**src/rtl/encoder_pool_stage.sv**
```systemverilog
// Streaming 2x2 signed max-pool for the encoder path: forwards every accepted
// sample on the skip port and emits one pooled maximum per 2x2 window.
//
// state | meaning
// IDLE  | waiting for start; counters cleared on start
// RUN   | accepting samples, channel-planar raster order
// DRAIN | last sample taken, waiting for the final pooled result to leave
// DONE  | one-cycle done pulse, then back to IDLE
module encoder_pool_stage #(
  parameter int INPUT_WIDTH  = 16,
  parameter int INPUT_HEIGHT = 16,
  parameter int CHANNELS     = 4,
  parameter int DATA_WIDTH   = 16
) (
  input  logic                  i_clk,
  input  logic                  i_rst,
  input  logic                  i_start,
  input  logic                  i_in_valid,
  output logic                  o_in_ready,
  input  logic [DATA_WIDTH-1:0] i_in_data,
  output logic                  o_skip_valid,
  output logic [DATA_WIDTH-1:0] o_skip_data,
  output logic                  o_pool_valid,
  input  logic                  i_pool_ready,
  output logic [DATA_WIDTH-1:0] o_pool_data,
  output logic                  o_busy,
  output logic                  o_done
);

  localparam int COL_W = $clog2(INPUT_WIDTH);
  localparam int ROW_W = $clog2(INPUT_HEIGHT);
  localparam int CH_W  = (CHANNELS > 1) ? $clog2(CHANNELS) : 1;
  localparam int LB_N  = INPUT_WIDTH / 2;
  localparam int LB_AW = (LB_N > 1) ? $clog2(LB_N) : 1;

  typedef enum logic [1:0] {S_IDLE, S_RUN, S_DRAIN, S_DONE} state_t;

  state_t r_state;
  state_t w_next;

  logic [COL_W-1:0]      r_col;
  logic [ROW_W-1:0]      r_row;
  logic [CH_W-1:0]       r_ch;
  logic [DATA_WIDTH-1:0] r_h;
  logic [DATA_WIDTH-1:0] r_lb [LB_N];
  logic [DATA_WIDTH-1:0] r_pool_data;
  logic                  r_pool_valid;
  logic [DATA_WIDTH-1:0] r_skip_data;
  logic                  r_skip_valid;

  logic                  w_accept;
  logic                  w_last_col;
  logic                  w_last_row;
  logic                  w_last_ch;
  logic                  w_last_sample;
  logic                  w_pool_load;
  logic                  w_lb_write;
  logic [LB_AW-1:0]      w_lb_idx;
  logic [DATA_WIDTH-1:0] w_max_hs;
  logic [DATA_WIDTH-1:0] w_max3;

  function automatic logic [DATA_WIDTH-1:0] smax(input logic [DATA_WIDTH-1:0] a,
                                                 input logic [DATA_WIDTH-1:0] b);
    return ($signed(a) > $signed(b)) ? a : b;
  endfunction

  assign o_in_ready    = (r_state == S_RUN) && !(r_pool_valid && !i_pool_ready);
  assign w_accept      = i_in_valid && o_in_ready;
  assign w_last_col    = (r_col == COL_W'(INPUT_WIDTH - 1));
  assign w_last_row    = (r_row == ROW_W'(INPUT_HEIGHT - 1));
  assign w_last_ch     = (r_ch == CH_W'(CHANNELS - 1));
  assign w_last_sample = w_last_col && w_last_row && w_last_ch;
  assign w_lb_idx      = LB_AW'(r_col >> 1);
  assign w_max_hs      = smax(r_h, i_in_data);
  assign w_max3        = smax(r_lb[w_lb_idx], w_max_hs);
  assign w_lb_write    = w_accept && !r_row[0] && r_col[0];
  assign w_pool_load   = w_accept && r_row[0] && r_col[0];

  assign o_skip_valid  = r_skip_valid;
  assign o_skip_data   = r_skip_data;
  assign o_pool_valid  = r_pool_valid;
  assign o_pool_data   = r_pool_data;
  assign o_busy        = (r_state == S_RUN) || (r_state == S_DRAIN);
  assign o_done        = (r_state == S_DONE);

  always_comb begin
    w_next = r_state;
    case (r_state)
      S_IDLE:  if (i_start) w_next = S_RUN;
      S_RUN:   if (w_accept && w_last_sample) w_next = S_DRAIN;
      S_DRAIN: if (!r_pool_valid || i_pool_ready) w_next = S_DONE;
      S_DONE:  w_next = S_IDLE;
      default: w_next = S_IDLE;
    endcase
  end

  always_ff @(posedge i_clk) begin
    if (!i_rst) begin
      r_state      <= S_IDLE;
      r_col        <= '0;
      r_row        <= '0;
      r_ch         <= '0;
      r_h          <= '0;
      r_pool_data  <= '0;
      r_pool_valid <= 1'b0;
      r_skip_data  <= '0;
      r_skip_valid <= 1'b0;
    end else begin
      r_state      <= w_next;
      r_skip_valid <= w_accept;
      if (w_accept) r_skip_data <= i_in_data;

      if (r_state == S_IDLE && i_start) begin
        r_col <= '0;
        r_row <= '0;
        r_ch  <= '0;
      end else if (w_accept) begin
        if (w_last_col) begin
          r_col <= '0;
          if (w_last_row) begin
            r_row <= '0;
            r_ch  <= w_last_ch ? '0 : r_ch + 1'b1;
          end else begin
            r_row <= r_row + 1'b1;
          end
        end else begin
          r_col <= r_col + 1'b1;
        end
      end

      if (w_accept && !r_col[0]) r_h <= i_in_data;

      // A new result may load in the same cycle the old one is taken.
      if (w_pool_load) begin
        r_pool_data  <= w_max3;
        r_pool_valid <= 1'b1;
      end else if (r_pool_valid && i_pool_ready) begin
        r_pool_valid <= 1'b0;
      end
    end
  end

  // Every entry is rewritten on the even row before the odd row reads it.
  always_ff @(posedge i_clk) begin
    if (w_lb_write) r_lb[w_lb_idx] <= w_max_hs;
  end

endmodule
```
**config.mk**
```make
export PLATFORM = ihp-sg13g2
export DESIGN_NAME = encoder_pool_stage
export DESIGN_NICKNAME = d
export VERILOG_FILES = /design/src/rtl/encoder_pool_stage.sv
export SDC_FILE = /design/constraint.sdc
export NUM_CORES = 1
export LEC_CHECK = 0
export ABC_AREA = 1
export BUFFER_PORTS_ARGS = -buffer_cell sg13g2_buf_2
export CAP_MARGIN = 20
export CORE_ASPECT_RATIO = 1.4
export CORE_MARGIN = 20
export CORE_UTILIZATION = 40
export CTS_BUF_LIST = sg13g2_buf_16
export CTS_CLUSTER_SIZE = 4
export DETAILED_ROUTE_END_ITERATION = 10
export PLACE_DENSITY = 0.65
export SYNTH_ARGS = -nofsm -noshare
export SYNTH_HDL_FRONTEND = slang
export SYNTH_SLANG_ARGS = --single-unit
export TNS_END_PERCENT = 5
```
**constraint.sdc**
```tcl
create_clock -name i_clk -period 7.6 [get_ports i_clk]
set_input_delay 1.14 -clock i_clk [delete_from_list [all_inputs] [get_ports i_clk]]
set_output_delay 1.14 -clock i_clk [all_outputs]
set_load 0.005 [all_outputs]
```
== Yosys cells after proc, flatten, opt, wreduce, memory -nomap -nowiden ==
Memory sizes are Yosys's and may differ from the RTL's. A register that Yosys moved wholly into a read port is not among the register bits.
Index checks and enable logic that the tools add are counted.
Storage, ports and cells
  bits in writable memories: 128
  word-level logic and storage cells: 66
  bits of input ports: 21
  flip-flop bits (word level): 62
  memories kept: 1
Operators by class
  reduce and logical (&&, ||, !) cells: 26
  bitwise logic cells: 1
  add/sub/neg operators: 3
  $lt $le $gt $ge: 2
  multiplexer cells: 15
  equal/unequal tests: 9
Memories
  r_lb: words 8, width 16, rd ports 1, clocked after memory_dff 1, write ports 1, RTL line 45  | logic [DATA_WIDTH-1:0] r_lb [LB_N];
Operators with widths (number)
  $gt A16 B16 Y1: 2
  $mux W16: 2
  $logic_and A1 B1 Y1: 13
  $add A4 B1 Y4 const B: 2
  $eq A4 B4 Y1 const B: 2
  $mux W2: 4
  $mux W4: 2
  $pmux W2 S4: 1
  $eq A2 B2 Y1 const B: 3
  $mux W3: 2
  $reduce_and A3 Y1: 2
  $logic_not A1 Y1: 5
  $mux W1: 4
  $ne A2 B1 Y1 const B: 2
  $add A2 B1 Y2 const B: 1
  $eq A2 B1 Y1 const B: 1
  $logic_not A2 Y1: 1
  $logic_or A1 B1 Y1: 2
  $ne A2 B2 Y1 const B: 1
  $reduce_and A2 Y1: 1
  $reduce_bool A2 Y1: 1
  $reduce_or A2 Y1: 1
  $not A1 Y1: 1

== Longest topological paths before layout ==
Gate-level depths: netlist of run 1.
  word-level depth: 9
  mapped depth: 32

== Least setup slack after synthesis of run 1 ==
OpenSTA, ideal clock, no wires.
  path kind: input port to flip-flop
  start point: input i_in_data[12]
  end point: register r_pool_data[8] (netlist: o_pool_data[8])
  required time: 7476 ps
  arrival time: 3142 ps
  path slack: 4334 ps
  path buffers: 5
  stages on the path: 24
  library setup time: 124 ps
  cell sequence: buf_8 -> xor2_1 -> nor2_2 -> nand2_2 -> nor3_2 -> nand2_2 -> nand2_2 -> nand2_2 -> nand2_2 -> nand2_2 -> buf_8 -> buf_16 -> o21ai_1 -> buf_8 -> nand2b_1 -> nand4_1 -> nor3_2 -> nand2_2 -> nand2_2 -> nand2_2 -> buf_8 -> nand2_2 -> nand3_1 -> a21oi_2
Between the ends
  longest elaborated chain between the ends: 4
Ends and longest elaborated chain
  from (decl): RTL line 20  | input logic [DATA_WIDTH-1:0] i_in_data,
  $gt A16 B16 Y1: RTL line 64  | return ($signed(a) > $signed(b)) ? a : b;
  $mux W16 (*): RTL line 64
  $gt A16 B16 Y1: RTL line 64
  $mux W16 (*): RTL line 64
  to (signal assigned): RTL line 135  | r_pool_data <= w_max3;
  to (decl): RTL line 46  | logic [DATA_WIDTH-1:0] r_pool_data;
Mark *: on every way between the ends. The rest lies on a longest branch, timed or not.
A chain may end at the register's enable or synchronous reset.

== Worst setup path after layout of run 1 ==
  start point: input i_in_data[5]
  end point: register r_pool_data[13] (netlist: o_pool_data[13])
The elaborated chain is that of the path after synthesis.

==> results of run 1 <==
[flip-flops by register name, indices dropped and copies added (netlist names), named ones only]
signal / count
o_pool_data: 16
o_pool_valid: 1
o_skip_data: 16
o_skip_valid: 1
r_ch: 2
r_col: 4
r_h: 16
r_lb: 128
r_row: 4
r_state: 2
[synthesized netlist by cell type, drive strengths merged]
master	instances	area, µm²
nand2b	30	272
a21oi	113	1040
nand4	3	32.7
nor4	3	32.7
dfrbpq	193	9450
inv	118	651
nand2	230	1740
nor2b	10	90.7
o21ai	232	2100
xnor2	5	72.6
buf	93	856
nor3	22	229
nand3	71	644
nor2	86	628
tiehi	1	7.26
a22oi	9	97.6
xor2	5	72.6
[per-layer routing]
| metal | share of wire, % | vias to the layer above | global-route usage, % | wire length (µm) |
|---|---|---|---|---|
| Metal3 | 40 | 209 | 10.7 | 14300 |
| Metal1 | - | 4579 | - | - |
| Metal4 | 4.7 | 0 | 0.137 | 1680 |
| Metal5 | 0 | - | 0 | 0 |
| Metal2 | 56 | 3858 | 20.4 | 19900 |
[path summary, 6_finish.rpt]
kind,startpoint,to,slack [ps],cells past startpoint
worst max-delay path,i_in_data[5],o_pool_data[13]$_SDFFE_PN0P_,3620,22
worst min-delay path,r_lb[1][11]$_DFFE_PP_,r_lb[1][11]$_DFFE_PP_,280,2
worst max register to register,r_h[1]$_SDFFE_PN0P_,o_pool_data[13]$_SDFFE_PN0P_,4310,23
worst min register to register,r_lb[1][11]$_DFFE_PP_,r_lb[1][11]$_DFFE_PP_,280,2
[where the power goes]
| part | internal [µW] | total [µW] | switching [µW] |
|---|---|---|---|
| clock | 934 | 1300 | 369 |
| sequential | 1410 | 1430 | 13.8 |
| combinational | 69.5 | 228 | 158 |
[kinds of logic after synthesis]
group	synth area share [%]
flops	52.5
compound gates	18.0
buf+inv	8.37
other cells	0.0403
xor+xnor	0.805
simple gates	20.3
[cell usage in the layout, fill, tap and decap left out]
cell type,count
sg13g2_nand3_1,71
sg13g2_xnor2_1,5
sg13g2_a22oi_1,9
sg13g2_nor4_1,3
sg13g2_nor2_1,85
sg13g2_buf_1,103
sg13g2_a21oi_1,111
sg13g2_nand2_2,19
sg13g2_dfrbpq_1,193
sg13g2_buf_16,49
sg13g2_nor2_2,1
sg13g2_nand2b_1,30
sg13g2_nand4_1,3
sg13g2_xor2_1,5
sg13g2_nor3_1,18
sg13g2_inv_2,5
sg13g2_a21oi_2,2
sg13g2_inv_1,114
sg13g2_tiehi,193
sg13g2_o21ai_1,232
sg13g2_nor3_2,4
sg13g2_nor2b_1,10
sg13g2_buf_2,57
sg13g2_nand2_1,211
[cell type report]
type                    count  area [µm²]
multi-input cells         819        7050
clock inverters             1        5.44
tie cells                 193        1400
flip-flops and latches    193        9450
repair buffers            160        1260
clock buffers              49        2220
fillers                  2595       21900
inverters                 118         651
[worst min-delay path, stage by stage, from the launching register on]
cell	delay (ps)
sg13g2_dfrbpq_1	170
sg13g2_nand2_1	40
sg13g2_o21ai_1	40
[metrics by stage]
step / util, % / total power (µW) / cell area, µm² / setup WS [ps]
floorplan: - / 1600 / 19400 / 4330
global placement: 45.1 / 1660 / 19800 / 3340
detailed placement: 45.1 / 1660 / 19800 / 3320
CTS: 50.1 / 2970 / 22100 / 3610
global route: 50.1 / 3040 / 22100 / 3320
finish: 50.1 / 2960 / 22100 / 3620
==> impl_metrics.tcl, run 1 <==
set metrics [dict create \
    grt_first_pass_wirelength_um 55800 \
    cts_setup_buffers 0 \
    peakVddDrop_mv 2.59 \
    worstPathBufferInverterCount 6 \
    dr.first_iter.drc_count 451 \
    number_of_nets_with_antenna_violations_after_routing 0 \
    drt-vias-per-instance 5.64 \
    area.growth.synth_to_final_pct 22.4 \
    final_nets 1555 \
    placementRows 65 \
    cp-start-kind "input port" \
    cts_buffers 49 \
    crit_required_ps 7760 \
    cp_cell_sequence "buf_2 > inv_1 > a22oi_1 > nand4_1 > nor4_1 > nand2_1 > nand2_2 > buf_1 > buf_1 > buf_1 > nand2_1 > o21ai_1 > nand2b_1 > nand4_1 > nor3_2 > nand2_2 > nand2_2 > nand2_2 > buf_1 > nand2_2 > nand3_1 > a21oi_1" \
    distinct_cells_synth 26 \
    ys_ff_latch 193 \
    relSlewSlack_pct 80.5 \
    effective_utilization_at_floorplan_pct 41.0 \
    clk_pin_slew_worst_paths_ps 20 \
    n_tap_cell 0 \
    clock-sinks 193 \
    synth_area_per_cell_um2 14.7 \
    insertedDiodeCount 0 \
    io_pins 58 \
    drive_gt1_share_pct 8.94 \
    route.detailed.drc 0 \
    crit_arrival_ps 4140 \
    crit_family "simple AND/OR/NAND/NOR gates" \
    hold-worst-slack_ps 284 \
    grt_start_max_net_pins 17 \
    status "finished with violations" \
    timing_max_transition_violations_final 0 \
    portBuffers 57 \
    path_max_fanout 8 \
    setup_violations 0 \
    vias 8646 \
    grt_antenna_before_repair 0 \
    path_class "in2reg" \
    globalRoute.totalOverflow 0 \
    cts_tree "done" \
    timing.clock.skew_ps 5.81 \
    coreArea_um2 44000 \
    grt_pass1_vias 8386 \
    final-hold-violation-count 0 \
    ctsRootBufferMaster "sg13g2_buf_16" \
    holdBufCountCts 0 \
    gpl.final_weighted_congestion 0.514 \
    timing.critical_path.slowest_cell_delay_ps 270 \
    worst_pin_slew_ps 490 \
    sum_neg_setup_slack_ps 0 \
    failed_checks "max-fanout violations" \
    synthesis.yosys.warnings 1 \
    syn_area_um2 18000 \
    yosysSeqAreaShare_pct 52.5 \
    cts.path.max_buffers 3 \
    worst_skew_pair.late_latency_ps 290 \
    fp.dieArea_um2 63900 \
    power_density_nw_per_um2 134 \
    drt-total-wl_um 35900 \
    hold_path.class "reg2reg" \
    drt_pass1_iterations 5 \
    grt_usage_pct 7.53 \
    htreeDepth 5 \
    dpl.cell_count 1483 \
    vert_die_dim_um 291 \
    cts_repair_resize_count 0 \
    power.static_leakage_uw 1.48 \
    layout_min_cycle_time_ps 3980 \
    dp_hpwl_um 27700 \
    rsz0062_at_grt "no" \
    routed_wire_length_per_instance_um 23.4 \
    layout_worst_path_cycle_share_pct 52.4 \
    crit_path_frequent_cell "sg13g2_nand2_2" \
    pins_over_their_fanout_limit 1 \
    cap_violations 0 \
    maxClockFrequency_mhz 251 \
    syn_inst 1224 \
    finish.cell_count_without_fillers 1533 \
    worst_path_max_delay_cell "sg13g2_nor4_1" \
    fp.dieW_um 219 \
    endpoint_kind "register" \
]
(Power assumes the default switching activity.)
==> run 2, diff against run 1 <==
Settings changed: ABC_AREA 1 to 0, PLACE_DENSITY 0.65 to 0.64.
Clock period 7.6 ns to 3.9 ns, I/O delays scaled along.
==> run 2 against run 1 <==
Effect of this change: critical path depth fell by 4; routed wire length is 1.4% lower; area after synthesis up 4.1%; the flow still finishes with violations (max-fanout violations); sequential power up 92%; clock-buffer cell count did not move; die area up 3.4%; final cell count fell by 10%; critical path type unchanged; sequential share of layout area down 1.2 points; sequential cell count is the same.
==> impl_metrics.tcl, run 2 <==
set metrics [dict create \
    crit_required_ps 4070 \
    postPlaceCellArea_um2 20400 \
    min_delay_worst_endpoint "r_lb[6][13]$_DFFE_PP_" \
    power.static_leakage_uw 1.60 \
    layout_worst_path_cycle_share_pct 84.3 \
    hold-worst-slack_ps 279 \
    rrSetupSlack_ps 700 \
    portBuffers 57 \
    grt_usage_pct 7.12 \
    power_density_nw_per_um2 250 \
    grt_pass1_vias 8038 \
    htreeDepth 5 \
    grt_first_pass_wirelength_um 54900 \
    power_uw 5660 \
    wl_metal3_um 13300 \
    cts_tree "done" \
    area.growth.synth_to_final_pct 20.9 \
    ys_ff_latch 193 \
    mostFrequentLayoutCells "193 x sg13g2_dfrbpq_1, 193 x sg13g2_tiehi, 185 x sg13g2_nand2_1" \
    route.detailed.drc 0 \
    sum_neg_setup_slack_ps 0 \
    failed_checks "max-fanout violations" \
    min-delay-start "r_lb[6][13]$_DFFE_PP_" \
    timing_max_transition_violations_final 0 \
    cts_repair_resize_count 0 \
    vias 8335 \
    clock-sinks 193 \
    effective_utilization_at_floorplan_pct 40.6 \
    distinct_cells_synth 32 \
    critical_path.reg2reg.endpoint "o_pool_data[9]$_SDFFE_PN0P_" \
    layout_min_cycle_time_ps 3290 \
    largest-register "r_lb" \
    rsz0062_at_grt "no" \
    drt-vias-per-instance 6.04 \
    yosysSeqAreaShare_pct 50.4 \
    dr.first_iter.drc_count 414 \
    dp_hpwl_um 27600 \
    ctsRootBufferMaster "sg13g2_buf_16" \
    path_max_fanout 8 \
    vert_die_dim_um 296 \
    fin_area_um2 22700 \
    endpoint_kind "register" \
    synthDominantCellAreaShare_pct 50.4 \
    cts.path.max_buffers 3 \
    routed_wire_length_per_instance_um 25.6 \
    cts_buffers 49 \
    syn_area_um2 18800 \
    crit_arrival_ps 3460 \
    worst_hold_path.num_cells 2 \
    placementRows 67 \
    peakVddDrop_mv 5.48 \
    synthesis.yosys.warnings 1 \
    number_of_nets_with_antenna_violations_after_routing 0 \
    hold_path.class "reg2reg" \
    path_class "in2reg" \
    setup_violations 0 \
    io_pins 58 \
    synth_area_leader_cell "sg13g2_dfrbpq_1" \
    globalRoute.totalOverflow 0 \
    pins_over_their_fanout_limit 1 \
    worst_skew_pair.late_latency_ps 300 \
    postSynth.topFlopCell "sg13g2_dfrbpq_1" \
    n_tap_cell 0 \
    cts_setup_buffers 0 \
    relSlewSlack_pct 83.4 \
    largest_register_ffs 128 \
    fp.dieArea_um2 66000 \
    fp.dieW_um 223 \
    grt_start_max_net_pins 17 \
    most_frequent_cell_after_synthesis "sg13g2_dfrbpq_1" \
    detailroute.wirelength.metal4_um 2070 \
    drt_pass1_iterations 4 \
    route.layer.metal2.wl_um 20000 \
    insertedDiodeCount 0 \
    synth.cells.most_frequent "193 x sg13g2_dfrbpq_1, 185 x sg13g2_nand2_1, 141 x sg13g2_o21ai_1" \
    timing.clock.skew_ps 15.0 \
    synth_area_per_cell_um2 17.2 \
    final-hold-violation-count 0 \
    coreArea_um2 46200 \
    drt-total-wl_um 35400 \
    regToRegStartpoint "r_h[12]$_SDFFE_PN0P_" \
    gpl.final_weighted_congestion 0.516 \
    n_fill_cell 2635 \
    worst_reg_to_reg_cells 17 \
    final_nets 1402 \
    cap_violations 0 \
    drive_gt1_share_pct 8.19 \
    syn_inst 1089 \
    holdBufCountCts 0 \
    final_util_pct 49.1 \
    maxClockFrequency_mhz 304 \
    status "finished with violations" \
    synthTopCellsByArea "sg13g2_dfrbpq_1 50%, sg13g2_nand2_1 7.2%, sg13g2_o21ai_1 6.8%" \
    clk_pin_slew_worst_paths_ps 20 \
    cp-start-kind "input port" \
    worst_pin_slew_ps 417 \
    grt_antenna_before_repair 0 \
]
[run 2: area by class of cell]
type,instances,area [µm²],share of cell area [%]
sequential,193,9450,41.7
inverter,28,154,0.680
tie,193,1400,6.18
clock buffer,49,2220,9.80
timing repair buffer,154,1230,5.44
clock inverter,1,5.44,0.0240
multi-input combinational,762,8200,36.2
[run 2: worst max-delay path, cell delays in order]
cell and delay (ps):
sg13g2_buf_2 110, sg13g2_xnor2_1 120, sg13g2_nand4_1 190, sg13g2_or4_1 260, sg13g2_or3_1 210, sg13g2_a21o_1 130
sg13g2_a221oi_1 160, sg13g2_buf_4 160, sg13g2_buf_2 130, sg13g2_buf_1 130, sg13g2_or2_1 90, sg13g2_nand4_1 100
sg13g2_a221oi_1 240, sg13g2_nand2_1 130, sg13g2_nor4_2 260, sg13g2_buf_1 260, sg13g2_o21ai_1 110, sg13g2_nand3_1 50
[run 2: cell families after synthesis]
group	count (synthesis)	synth area share, %
other	1	0.0387
buffers and inverters	133	5.82
AOI/OAI and AO/OA	216	10.8
xor gates and xnor gates	28	2.17
and+or+nand+nor	441	19.9
muxes	77	10.9
DFF	193	50.4
[run 2: power by group]
part           switching (µW)  internal, µW
clock                     709          1820
combinational             240           139
sequential               17.0          2740
[run 2: how the worst max path moves through the flow]
stage	start	end	slack [ps]	cells after the start
finish	i_in_data[11]	o_pool_data[9]$_SDFFE_PN0P_	610	18
floorplan	i_in_data[12]	o_pool_data[0]$_SDFFE_PN0P_	1030	17
global route	r_h[12]$_SDFFE_PN0P_	o_pool_data[9]$_SDFFE_PN0P_	400	17
CTS	i_in_data[11]	o_pool_data[6]$_SDFFE_PN0P_	680	18
global placement	i_in_data[11]	o_pool_data[11]$_SDFFE_PN0P_	480	18
detailed placement	i_in_data[11]	o_pool_data[6]$_SDFFE_PN0P_	390	18
[run 2: through the flow]
stage / setup slack, ps / std cells
floorplan: 1030 / 1281
global placement: 484 / 1330
detailed placement: 390 / 1330
CTS: 680 / 1380
global route: 398 / 1380
finish: 612 / 1380
[run 2: per-layer routing]
layer	share of wire, %	up-vias	GRT usage, %
Metal5	0.11	-	0
Metal4	5.8	2	0.506
Metal3	38	268	9.67
Metal2	56	3752	19.2
Metal1	-	4313	-
==> run 3, diff against run 2 <==
Clock period 3.9 ns to 3.4 ns, I/O delays scaled along.
==> run 3 against run 2 <==
Effect of this change: the run still ends with max-fanout violations unresolved; setup slack lost 340 ps; clock power grew 15%; core utilization grew 0.27 points; clock-buffer cell count is the same; routed wire length grew 0.31%; non-clock buffer count grew 13; final cell count grew 0.94%; via count grew 0.37%; power grew 15%; first-iteration DRC count shrank 0.24%; hold slack gained 1.8 ps.
==> impl_metrics.tcl, run 3 (synthesized netlist as in run 2, its figures left out) <==
set metrics [dict create \
    layout_min_cycle_time_ps 3130 \
    globalRoute.totalOverflow 0 \
    htreeDepth 5 \
    regToRegStartpoint "r_h[12]$_SDFFE_PN0P_" \
    ctsRootBufferMaster "sg13g2_buf_16" \
    power.static_leakage_uw 1.60 \
    worst_pin_slew_ps 504 \
    crit_family "simple AND/OR/NAND/NOR gates" \
    gpl.final_weighted_congestion 0.479 \
    effective_utilization_at_floorplan_pct 40.6 \
    crit_arrival_ps 3290 \
    timing_max_transition_violations_final 0 \
    dpl.cell_count 1343 \
    worstSetupStartpoint "i_in_data[11]" \
    largest_register_ffs 128 \
    worstPathBufferInverterCount 5 \
    mostFrequentLayoutCells "193 x sg13g2_dfrbpq_1, 193 x sg13g2_tiehi, 185 x sg13g2_nand2_1" \
    io_pins 58 \
    timing.clock.skew_ps 7.72 \
    cp.depth 18 \
    min-delay-start "r_lb[5][3]$_DFFE_PP_" \
    final-hold-violation-count 0 \
    setup_violations 0 \
    drt-total-wl_um 35500 \
    clk_pin_slew_worst_paths_ps 20 \
    area.growth.synth_to_final_pct 21.6 \
    largest-register "r_lb" \
    drt_pass1_iterations 5 \
    cap_violations 0 \
    holdBufCountCts 0 \
    worst_reg_to_reg_cells 17 \
    n_fill_cell 2614 \
    final_nets 1415 \
    layout_worst_path_cycle_share_pct 92.0 \
    fin_area_um2 22800 \
    grt_pass1_vias 8422 \
    placementRows 67 \
    fp.dieArea_um2 66000 \
    maxClockFrequency_mhz 320 \
    cts_tree "done" \
    rsz0062_at_grt "no" \
    cp-start-kind "input port" \
    sum_neg_setup_slack_ps 0 \
    timing.critical_path.slowest_cell_delay_ps 260 \
    dr.first_iter.drc_count 413 \
    vert_die_dim_um 296 \
    drt-vias-per-instance 6.01 \
    cts_buffers 49 \
    portBuffers 57 \
    grt_first_pass_wirelength_um 56200 \
    peakVddDrop_mv 6.36 \
    path_max_fanout 8 \
    cts_setup_buffers 0 \
    relSlewSlack_pct 79.9 \
    power_uw 6510 \
    n_tap_cell 0 \
    fp.dieW_um 223 \
    grt_antenna_before_repair 0 \
    crit_required_ps 3570 \
    worst_hold_path.num_cells 2 \
    routed_wire_length_per_instance_um 25.5 \
    path_class "in2reg" \
    power_density_nw_per_um2 285 \
    postPlaceCellArea_um2 20600 \
    clock-sinks 193 \
    hold_path.class "reg2reg" \
    cts_repair_resize_count 0 \
    vias 8366 \
    worst_skew_pair.late_latency_ps 290 \
    insertedDiodeCount 0 \
    dp_hpwl_um 27500 \
    route.detailed.drc 0 \
    grt_usage_pct 7.22 \
    coreArea_um2 46200 \
    drive_gt1_share_pct 8.76 \
    cts.path.max_buffers 3 \
    worst_path_max_delay_cell "sg13g2_or4_1" \
    endpoint_kind "register" \
    pins_over_their_fanout_limit 1 \
    failed_checks "max-fanout violations" \
    finish.cell_count_without_fillers 1393 \
    grt_start_max_net_pins 17 \
    status "finished with violations" \
    number_of_nets_with_antenna_violations_after_routing 0 \
    cp_cell_sequence "buf_2 > xnor2_1 > nand4_1 > or4_1 > or3_1 > a21o_1 > a221oi_1 > buf_2 > buf_1 > mux2_1 > nor2_1 > nand4_1 > or4_1 > nand3_1 > buf_4 > buf_1 > o21ai_1 > nand3_1" \
]
run 3: cell type report:
class                           instances  area, µm²  area share, %
Clock inverter                          1       5.44         0.0239
Inverter                               28        154          0.677
Clock buffer                           49       2220           9.75
Multi-Input combinational cell        762       8200           36.0
Sequential cell                       193       9450           41.5
Timing Repair Buffer                  167       1360           5.97
Tie cell                              193       1400           6.14
run 3: per-stage QoR:
stage / setup WS [ps] / util, % / hold WS, ps
after CTS: 336 / 49.3 / 282
after detailed placement: 26.2 / 44.5 / 276
after global routing: 65.7 / 49.3 / 294
after floorplan: 606 / - / 262
after global placement: 94.2 / 44.5 / 271
final: 274 / 49.3 / 281
run 3: where the power goes:
group	switching, µW	total [µW]	internal (µW)
Sequential	19.7	3160	3140
Clock	813	2900	2090
Combinational	275	447	172
Total	1110	6510	5400
run 3: worst register-to-register path: stages (launching register included):
cell             delay, ps
sg13g2_dfrbpq_1        280
sg13g2_xnor2_1         150
sg13g2_nand4_1         200
sg13g2_or4_1           240
sg13g2_or3_1           220
sg13g2_a21o_1          140
sg13g2_a221oi_1        150
sg13g2_buf_2           140
sg13g2_buf_1           150
sg13g2_mux2_1          220
sg13g2_nor2_1          110
sg13g2_nand4_1         220
sg13g2_or4_1           260
sg13g2_nand3_1          50
sg13g2_buf_4           110
sg13g2_buf_1           180
sg13g2_o21ai_1         100
sg13g2_nand3_1          40
run 3: path summary, 6_finish.rpt:
kind                                               endpoint  slack, ps
worst max-delay path            o_pool_data[7]$_SDFFE_PN0P_        270
worst min-delay path                   r_lb[5][3]$_DFFE_PP_        280
worst max register to register  o_pool_data[7]$_SDFFE_PN0P_        310
worst min register to register         r_lb[5][3]$_DFFE_PP_        280
run 3: metal layers:
layer   global-route usage (%)  wire length (µm)
Metal2                    19.3             19900
Metal3                    10.2             13900
Metal4                   0.240              1700
Metal5                       0                11
